--- src/rtl/pc_sequencer.sv ---
// pc_sequencer: fetch program counter with stall, redirect, exception vectoring
// and a circular return-address stack. Revision 1.0.
`default_nettype none

module pc_sequencer #(
  parameter int unsigned           WIDTH        = 32,
  parameter int unsigned           STEP         = 4,
  parameter logic [WIDTH-1:0]      RESET_VECTOR = '0,
  parameter logic [31:0]           EXC_VECTOR   = 32'h0000_0080,
  parameter int unsigned           RAS_DEPTH    = 4
) (
  input  logic             clk,
  input  logic             reset,
  input  logic             en,
  input  logic             stall,
  input  logic             redirect_valid,
  input  logic [WIDTH-1:0] redirect_target,
  input  logic             call,
  input  logic             ret,
  input  logic             exception,
  output logic [WIDTH-1:0] pc,
  output logic [WIDTH-1:0] pc_plus_step,
  output logic             ras_empty,
  output logic             ras_full,
  output logic             misaligned,
  output logic             ret_underflow
);

  localparam int unsigned    PW         = $clog2(RAS_DEPTH);
  localparam int unsigned    CW         = PW + 1;
  localparam logic [WIDTH-1:0] C_STEP   = WIDTH'(STEP);
  localparam logic [WIDTH-1:0] C_MASK   = WIDTH'(STEP - 1);
  localparam logic [WIDTH-1:0] C_EXC    = WIDTH'(EXC_VECTOR);
  localparam logic [CW-1:0]  C_DEPTH    = CW'(RAS_DEPTH);

  logic [WIDTH-1:0] pc_q, pc_d;
  logic [CW-1:0]    cnt_q, cnt_d;
  logic [PW-1:0]    ptr_q, ptr_d;
  logic             misaligned_q, misaligned_d;
  logic             underflow_q, underflow_d;
  logic [WIDTH-1:0] ras_q [RAS_DEPTH];

  logic             ras_we;
  logic [PW-1:0]    ras_widx;
  logic             full_w;

  assign pc_plus_step  = pc_q + C_STEP;
  assign full_w        = (cnt_q == C_DEPTH);
  assign pc            = pc_q;
  assign ras_empty     = (cnt_q == '0);
  assign ras_full      = full_w;
  assign misaligned    = misaligned_q;
  assign ret_underflow = underflow_q;

  always_comb begin
    pc_d         = pc_q;
    cnt_d        = cnt_q;
    ptr_d        = ptr_q;
    misaligned_d = 1'b0;
    underflow_d  = 1'b0;
    ras_we       = 1'b0;
    ras_widx     = ptr_q;
    if (en) begin
      if (exception) begin
        pc_d = C_EXC;
      end else if (redirect_valid) begin
        pc_d         = redirect_target & ~C_MASK;
        misaligned_d = |(redirect_target & C_MASK);
        if (call) begin
          // Pushing onto a full stack silently drops the oldest entry.
          ptr_d    = ptr_q + 1'b1;
          ras_widx = ptr_q + 1'b1;
          ras_we   = 1'b1;
          cnt_d    = full_w ? cnt_q : cnt_q + 1'b1;
        end
      end else if (ret) begin
        if (cnt_q != '0) begin
          pc_d = ras_q[ptr_q];
          if (call) begin
            ras_we = 1'b1;
          end else begin
            ptr_d = ptr_q - 1'b1;
            cnt_d = cnt_q - 1'b1;
          end
        end else begin
          underflow_d = 1'b1;
        end
      end else if (!stall) begin
        pc_d = pc_plus_step;
      end
    end
  end

  always_ff @(posedge clk or negedge reset) begin
    if (!reset) begin
      pc_q         <= RESET_VECTOR;
      cnt_q        <= '0;
      ptr_q        <= '0;
      misaligned_q <= 1'b0;
      underflow_q  <= 1'b0;
    end else begin
      pc_q         <= pc_d;
      cnt_q        <= cnt_d;
      ptr_q        <= ptr_d;
      misaligned_q <= misaligned_d;
      underflow_q  <= underflow_d;
    end
  end

  // Stack contents are don't-care after reset, so the array carries no reset.
  always_ff @(posedge clk) begin
    if (ras_we) begin
      ras_q[ras_widx] <= pc_plus_step;
    end
  end

endmodule

`default_nettype wire

--- config.mk ---
export PLATFORM = asap7
export DESIGN_NAME = pc_sequencer
export DESIGN_NICKNAME = d
export VERILOG_FILES = /design/src/rtl/pc_sequencer.sv
export SDC_FILE = /design/constraint.sdc
export NUM_CORES = 1
export LEC_CHECK = 0
export BUFFER_PORTS_ARGS = -buffer_cell BUFx2_ASAP7_75t_R
export CORE_MARGIN = 2
export CORE_UTILIZATION = 59
export CORNER = WC
export CTS_CLUSTER_SIZE = 8
export DETAILED_ROUTE_END_ITERATION = 7
export PLACE_DENSITY = 0.82
export SLEW_MARGIN = 20
export SYNTH_ARGS = -nofsm -noshare
export SYNTH_HDL_FRONTEND = slang
export SYNTH_SLANG_ARGS = --single-unit
--- constraint.sdc ---
# times in ps, capacitances in fF
create_clock -name clk -period 580 [get_ports clk]
set_input_delay 116 -clock clk [delete_from_list [all_inputs] [get_ports clk]]
set_output_delay 116 -clock clk [all_outputs]
set_load 10 [all_outputs]
======== Yosys cells after proc, flatten, opt, wreduce, memory -nomap -nowiden ========
Memories as Yosys holds them, arrays and structs flattened.
Cells that the tools add are included.
operators by class
  add/sub/neg operators ................... 5
  multipliers ............................. 0
  div/mod/pow operators ................... 0
  magnitude comparators ................... 0
  equality and inequality tests ........... 6
  shift-type cells ........................ 0
  multiplexer cells ....................... 35
  bitwise gates (word level) .............. 1
  reduce and logical (&&, ||, !) cells .... 8
operators with widths
  kind                                                   number
  two-way mux 32 bit                                     5
  adder 32 x 3 -> 32 bit, second input constant          1
  two-way mux 3 bit                                      6
  two-way mux 1 bit                                      16
  two-way mux 2 bit                                      8
  AND reduction 7 bit                                    1
  AND reduction 5 bit                                    1
  inequality test 2 bit, second input constant           2
  inequality test 4 x 1 -> 1 bit, second input constant  1
  inequality test 4 x 2 -> 1 bit, second input constant  1
  nonzero test 2 bit                                     2
  adder 3 x 1 -> 3 bit, second input constant            1
  == test 3 bit, second input constant                   1
  zero test 3 bit                                        1
  AND reduction 3 bit                                    1
  nonzero test 3 bit                                     1
  subtractor 3 x 1 -> 3 bit, second input constant       1
  adder 2 x 1 -> 2 bit, second input constant            1
  inequality test 2 x 1 -> 1 bit, second input constant  1
  OR reduction 2 bit                                     1
  subtractor 2 x 1 -> 2 bit, second input constant       1
  inverter 1 bit                                         1
word-level totals
  flip-flop bits (word level) ............. 39
  bits in latches ......................... 0
  memory bits (writable) .................. 128
  memory bits (read-only) ................. 0
  input bits .............................. 40
  output and inout port bits .............. 68
  memories kept ........................... 1
memories
  memory  words  width  rd ports  clocked after memory_dff  write ports  line  source
  ras_q   4      32     1         0                         1            41    logic [WIDTH-1:0] ras_q [RAS_DEPTH];

======== Logic depth before layout (Yosys ltp) ========
Gate-level depths: netlist of the first run.
  depth after elaboration ................. 8
  mapped depth ............................ 9
  gate-level depth less buffers ........... 6

======== Worst setup path after synthesis of the first run ========
No wires, ideal clock.
  path type ............................... register to register
  from .................................... reg pc_q[2] (netlist: pc[2])
  to ...................................... reg pc_q[20] (netlist: pc[20])
  library setup time ...................... 37.3 ps
  arrival time ............................ 634.1 ps
  setup slack ............................. -91.4 ps
  cell stages (with the launch flop) ...... 8
  buffers on the path ..................... 2
  clock period less this slack ............ 671.4 ps
  path through ............................ DFFASRHQNx1 > BUFx6f > OR3x2 > OR5x1 > BUFx3 > OR4x1 > XNOR2x1 > AO221x1
between the ends
  word-level cells in the longest chain between the ends .. 5
ends and longest elaborated chain
  item                        line  source
  from (decl)                 36    logic [WIDTH-1:0] pc_q, pc_d;
  from (signal assigned)      102   pc_q <= pc_d;
  adder 32 x 3 -> 32 bit      47    assign pc_plus_step = pc_q + C_STEP;
  named net pc_plus_step[20]  22    output logic [WIDTH-1:0] pc_plus_step,
  two-way mux 32 bit          88    end else if (!stall) begin
  two-way mux 32 bit          76    end else if (ret) begin
  two-way mux 32 bit          66    end else if (redirect_valid) begin
  two-way mux 32 bit          64    if (exception) begin
The timed path passes the listed nets, and every way through them passes these cells. The select of a mux whose other input is x is not followed.
A chain may end at the register's enable or synchronous reset.

======== Worst setup path after layout of the first run ========
  from .................................... reg pc_q[12] (netlist: pc[12])
  to ...................................... out pc_plus_step[28]
between the ends
  word-level cells in the longest chain between the ends .. 1
ends and longest elaborated chain
  item                    line
  adder 32 x 3 -> 32 bit  47
  to (decl)               22
Every way passes these cells.

==> impl_metrics.csv, run 1 <==
group,metric,value,unit
status,status,"complete, but fails checks",
status,violations,"setup timing",
setup_path,cp-end-kind,"primary output",
pwr,power_leakage,1814,nW
global_route,grt_pass1_wl,4.748,mm
sta,setup_viol,25,
global_route,track_usage,0.1058,
drt,vias,9952,
setup_path,cp-start-kind,"register",
cells_and_area,layout-area-overhead-vs-synth,20.80,%
placed_design,io_buffers,107,
pwr,p_sw,534.4,µW
clock_tree,clk_pin_slew,29,ps
sta,fin_ws,-81.22,ps
flow_run,max_cap_violations,0,
drt,wire_per_inst,2.387,µm
drt,drt-total-wl,3.087,mm
sta,rsz0062_at_grt,"true",
clock_tree,cts_num_sinks,167,
setup_path,crit_path_max_fanout,4,
yosys,ys_types,33,
sta,fmax,1.512,GHz
drt,dr_wl_m4,437,µm
clock_tree,tritoncts,"built",
pwr,intPower,931.7,µW
pwr,seq_power_share,0.375,
global_route,grt_max_degree,65,
sta,fin_tns_setup,-1344,ps
pwr,p_comb_frac,0.459,
drt,firstDrtPassIters,4,
cells_and_area,nets,1214,
floorplanning,dieArea,350.5,µm²
yosys,synthCells,980,
drt,wl_m2,1.058,mm
setup_path,critPathRequiredTime,464,ps
setup_path,path_class,"register to primary output",
clock_tree,h-tree-depth,4,
drt,vias_per_cell,7.697,
pwr,p_sw_frac,0.3641,
sta,final_max_slew_viol_count,0,
sta,fin_crit_sh,1.140,
clock_tree,worstSkewPairLatency,129,ps
pwr,p_per_area,9503,nW/µm²
placed_design,place.gp.congestion,0.5828,
sta,slew_headroom,0.4743,
floorplanning,start_util,0.6106,
drt,ant_nets,0,
sta,skew,10.66,ps
clock_tree,clk_path_buf_depth,2,
pwr,power,1.468,mW
drt,wl_m3,1.490,mm
global_route,first_global_vias,9061,
floorplanning,io_pins,108,
yosys,synth_area_per_cell,0.1305,µm²
cells_and_area,multi_input_area,67.08,µm²
yosys,ys_seq_area_frac,0.4075,
setup_path,critical_path_arrival,545,ps
drt,drtIter0Drc,233,
sta,tightestPinTransition,168.2,ps
drt,drc,0,
clock_tree,cts-root-buf,"BUFx4",
yosys,yosys_warnings,1,
sta,hold_viol_final,0,
floorplanning,dieWidth,18.72,µm
yosys,async_flop_share,0.2335,
cells_and_area,regArea,52.11,µm²
global_route,overflow,0,
placed_design,dp_cells,1216,
yosys,syn_area,127.9,µm²
hold_path,hold_path.class,"input pin to async pin",
placed_design,dp_hpwl,2.070,mm
yosys,synth-seq-cells,167,
floorplanning,die_y,18.72,µm
cells_and_area,diodes,0,
clock_tree,cts_buffers,17,
cells_and_area,drive_gt1_frac,0.4709,
cells_and_area,instances_no_fill,1293,
pwr,pwr-share-clk,0.166,
cells_and_area,fillers,1003,
floorplanning,core-area,209.4,µm²
sta,min_period,661.2,ps
floorplanning,num_rows,53,
yosys,synthFlopType,"DFFHQNx1",
pwr,ir_drop,3.330,mV
==> critical path, cell delays in order (launching register included) <==
cell	delay [ps]
DFFASRHQNx1	94
OR4x1	79
BUFx3	38
OR4x1	65
OR3x1	63
AND2x6	46
BUFx12f	30
==> synthesized netlist by cell type, types with 18 or more instances <==
| library cell | instances | area share |
|---|---|---|
| OA21x2 | 158 | 0.13 |
| XNOR2x2 | 18 | 0.023 |
| AO21x1 | 43 | 0.029 |
| OR3x1 | 18 | 0.012 |
| DFFASRHQNx1 | 39 | 0.12 |
| OA211x2 | 53 | 0.048 |
| INVx1 | 81 | 0.028 |
| OR2x2 | 21 | 0.014 |
| DFFHQNx1 | 128 | 0.29 |
| NAND2x1 | 179 | 0.12 |
| OR4x1 | 18 | 0.014 |
| AND2x2 | 39 | 0.027 |
| BUFx2 | 69 | 0.039 |
==> state kept, by name, summed over array words and instances (netlist names) <==
signal and cells:
ptr_q 2, pc 32, ret_underflow 1, ras_q 128, cnt_q 3, misaligned 1
==> power by group through the flow <==
| stage | sequential, mW | clock (mW) | combinational [mW] |
|---|---|---|---|
| after floorplan | 0.554 | 0 | 0.558 |
| after global placement | 0.557 | 0 | 0.631 |
| after detailed placement | 0.558 | 0 | 0.636 |
| after CTS | 0.550 | 0.244 | 0.665 |
| after global routing | 0.557 | 0.253 | 0.700 |
| final | 0.550 | 0.244 | 0.673 |
==> final timing paths <==
check / from / cells after the start / endpoint / slack (ps)
setup reg to reg: cnt_q[2] / 7 / ras_q[2][11] / 67
hold reg to reg: ras_q[2][23] / 2 / ras_q[2][23] / 96
hold / removal: reset / 2 / pc[1] / 9
min in group clk: redirect_target[1] / 2 / misaligned / 33
setup / recovery: pc[12] / 6 / pc_plus_step[28] / -81
max in group asynchronous: reset / 4 / pc[17] / 430
==> cells by family after synthesis <==
group	after synthesis	synth area share
and+or+nand+nor	317	0.2236
AOI/OAI and AO/OA	316	0.2697
DFF	167	0.4075
buffers and inverters	159	0.07366
xor gates and xnor gates	20	0.02520
other	1	0.0003421
==> stage by stage <==
step                hold WS, ps  instance area (µm²)  setup slack (ps)  utilization
finish                    8.847                154.5            -81.22       0.7376
global route              4.534                154.5            -95.55       0.7376
CTS                       31.59                153.1            -81.54       0.7309
detailed placement        94.93                140.4             11.23       0.6706
global placement          95.00                140.4             13.48       0.6706
floorplan                 87.75                130.2            -72.51            -
==> placed cells by master, fill, tap and decap left out, drive strengths merged <==
| master | count |
|---|---|
| BUF | 232 |
| AO222 | 8 |
| OAI21 | 12 |
| NAND2 | 179 |
| AND3 | 12 |
| OA31 | 1 |
| NOR3 | 4 |
| AO32 | 17 |
| OR3 | 19 |
| TIEHI | 39 |
| NAND3 | 1 |
| INV | 86 |
| DFFASRHQN | 39 |
| OR5 | 7 |
| NOR2 | 16 |
| OR4 | 18 |
| AOI21 | 5 |
| AOI211 | 2 |
| AND4 | 1 |
| OA211 | 53 |
| XOR2 | 1 |
| DFFHQN | 128 |
| AO221 | 16 |
| CKINVDC | 10 |
| XNOR2 | 19 |
| OA21 | 158 |
| AND2 | 39 |
| OA22 | 1 |
| AO21 | 43 |
| OR2 | 21 |
==> layout make-up <==
type	count	area share
tap	106	0.02001
inverter	81	0.02313
clock inverter	15	0.02511
tie	39	0.01104
timing repair buffer	215	0.1272
multi-input combinational	653	0.4343
clock buffer	17	0.02180
sequential	167	0.3374
==> per-layer routing <==
layer / share of wire / GRT usage
M7: 0 / 0
M6: 0 / 0
M5: 0.032 / 0.02540
M4: 0.14 / 0.03245
M3: 0.48 / 0.2138
M2: 0.34 / 0.2432
==> what timing repair did <==
item                                   4_1_cts  5_1_grt
endpoints found under the hold margin        0        8
setup buffers                               33       11
pin swaps                                   37       28
gates resized for setup                     97       16
hold buffers                                 0        1
setup endpoints to repair                   27       28
Note: power is estimated with default switching activity, not from simulation.
==> inputs of run 2 (changes only) <==
- CORE_UTILIZATION: 59 -> 54
- PLACE_DENSITY: 0.82 -> 0.85
- clock period: 580 -> 590 ps (I/O delays scaled with it)
==> run 2 against run 1 <==
Compared with the run above:
- the flow still finishes with violations (setup timing)
- die area increased by 7.2%
- worst setup slack improved by 7.0 ps
- register-to-register slack improved by 2 ps
- global-route usage decreased by 0.87 points
- count of clock-buffer cells in the layout increased by 6
- power decreased by 0.55%
- via count increased by 1.7%
- highest routed layer is now M6
- flip-flop and latch count unchanged
==> impl_metrics.csv, run 2 (same netlist as run 1, synthesis figures left out) <==
group,metric,value,unit
status,status,"complete, but fails checks",
status,violations,"setup timing",
drt,vias_per_cell,7.750,
cells_and_area,fin_util,0.6668,
pwr,ir_drop,3.896,mV
floorplanning,num_rows,56,
clock_tree,cts_buffers,17,
cells_and_area,drive_gt1_frac,0.4749,
floorplanning,core-area,231.1,µm²
sta,tightestPinTransition,180.9,ps
global_route,first_global_vias,8879,
floorplanning,io_pins,108,
sta,min_period,664.2,ps
setup_path,cp_slowest_cell,"DFFASRHQNx1",
floorplanning,dieWidth,19.39,µm
placed_design,dpl-instance-area,139.8,µm²
cells_and_area,instances_no_fill,1306,
drt,ant_nets,0,
clock_tree,clk_pin_slew,26,ps
floorplanning,die_y,19.39,µm
placed_design,place.gp.congestion,0.5865,
floorplanning,start_util,0.5534,
drt,drc,0,
floorplanning,dieArea,375.9,µm²
sta,hold_viol_final,0,
drt,wire_per_inst,2.411,µm
placed_design,io_buffers,107,
sta,fin_tns_setup,-1192,ps
setup_path,critPathRequiredTime,472,ps
global_route,grt_pass1_wl,4.786,mm
setup_path,cp-end-kind,"primary output",
sta,slew_headroom,0.4346,
placed_design,dp_hpwl,2.074,mm
cells_and_area,fin_area,154.1,µm²
cells_and_area,fillers,1062,
clock_tree,h-tree-depth,4,
drt,firstDrtPassIters,5,
sta,fin_crit_sh,1.126,
setup_path,path_class,"register to primary output",
pwr,p_per_area,9475,nW/µm²
drt,vias,10120,
pwr,power_leakage,1836,nW
global_route,overflow,0,
sta,final_max_slew_viol_count,0,
sta,fin_ws,-74.21,ps
global_route,track_usage,0.09707,
placed_design,dp_cells,1215,
drt,drtIter0Drc,303,
cells_and_area,final_cell_mix,"179 x NAND2x1, 162 x BUFx2, 158 x OA21x2",
cells_and_area,largest_reg_flops,128,
setup_path,crit_path_max_fanout,5,
clock_tree,clk_path_buf_depth,2,
setup_path,path_cells,"OR3x1 > OR5x1 > BUFx3 > OA21x2 > NOR2x2 > BUFx6f",
cells_and_area,diodes,0,
pwr,power,1.460,mW
global_route,grt_max_degree,54,
cells_and_area,layout-area-overhead-vs-synth,20.49,%
setup_path,crit_path_max_incr_delay,110,ps
sta,fmax,1.506,GHz
sta,rsz0062_at_grt,"true",
flow_run,max_cap_violations,0,
sta,setup_viol,24,
clock_tree,worstSkewPairLatency,130,ps
clock_tree,tritoncts,"built",
cells_and_area,top_register,"ras_q",
clock_tree,cts-root-buf,"BUFx4",
hold_path,hold_path.class,"input pin to async pin",
cells_and_area,nets,1221,
setup_path,cp-start-kind,"register",
cells_and_area,final_common_cell,"NAND2x1",
setup_path,critical_path_arrival,546,ps
clock_tree,cts_num_sinks,167,
sta,skew,9.382,ps
drt,drt-total-wl,3.149,mm
## run 2: area by class of cell
class	count	area [µm²]	share of cell area
multi-input cells	653	67.11	0.4356
tie cells	39	1.706	0.01107
well taps	112	3.266	0.02120
repair buffers	222	20.12	0.1306
clock inverters	9	1.152	0.007476
inverters	81	3.572	0.02319
flip-flops and latches	167	52.11	0.3382
clock buffers	23	5.030	0.03265
## run 2: where the power goes
part	internal, mW	switching, mW	leakage, nW	total [mW]
Sequential	0.457	0.0839	502	0.542
Combinational	0.345	0.315	1210	0.661
Clock	0.149	0.107	122	0.257
## run 2: timing repair
action | 4_1_cts | 5_1_grt
hold buffers | 0 | 1
resized for setup | 98 | 15
pin swaps | 38 | 29
setup buffers | 46 | 11
setup endpoints to repair | 26 | 29
endpoints found under the hold margin | 0 | 4
## run 2: metrics by stage
stage               setup slack [ps]  hold slack [ps]
floorplan                     -64.88            89.75
global placement               18.87            95.43
detailed placement             17.16            94.94
CTS                           -70.90            32.89
global route                  -87.93            2.856
finish                        -74.21            7.205
## run 2: routing by layer
layer,global-route usage,vias to the layer above,routed length [µm]
M1,-,3710,-
M2,0.2258,5451,1063
M3,0.1887,843,1516
M4,0.03484,113,472
M5,0.02462,4,95
M6,0,0,1
M7,0,-,0
## run 2: worst paths after layout
kind / start / to / slack, ps / cells past startpoint
max in group asynchronous: reset / pc[22] / 457 / 4
hold / removal: reset / pc[1] / 7 / 2
min in group clk: redirect_target[0] / misaligned / 37 / 2
hold reg to reg: ras_q[1][26] / ras_q[1][26] / 96 / 2
setup / recovery: pc[5] / pc_plus_step[26] / -74 / 6
setup reg to reg: cnt_q[1] / ras_q[0][19] / 69 / 7
## run 2: critical path, delay by kind of cell (launching register included)
| family | cells | cell delay (ps) |
|---|---|---|
| flops | 1 | 110 |
| simple gates | 3 | 175 |
| compound gates | 1 | 47 |
| buf+inv | 2 | 84 |
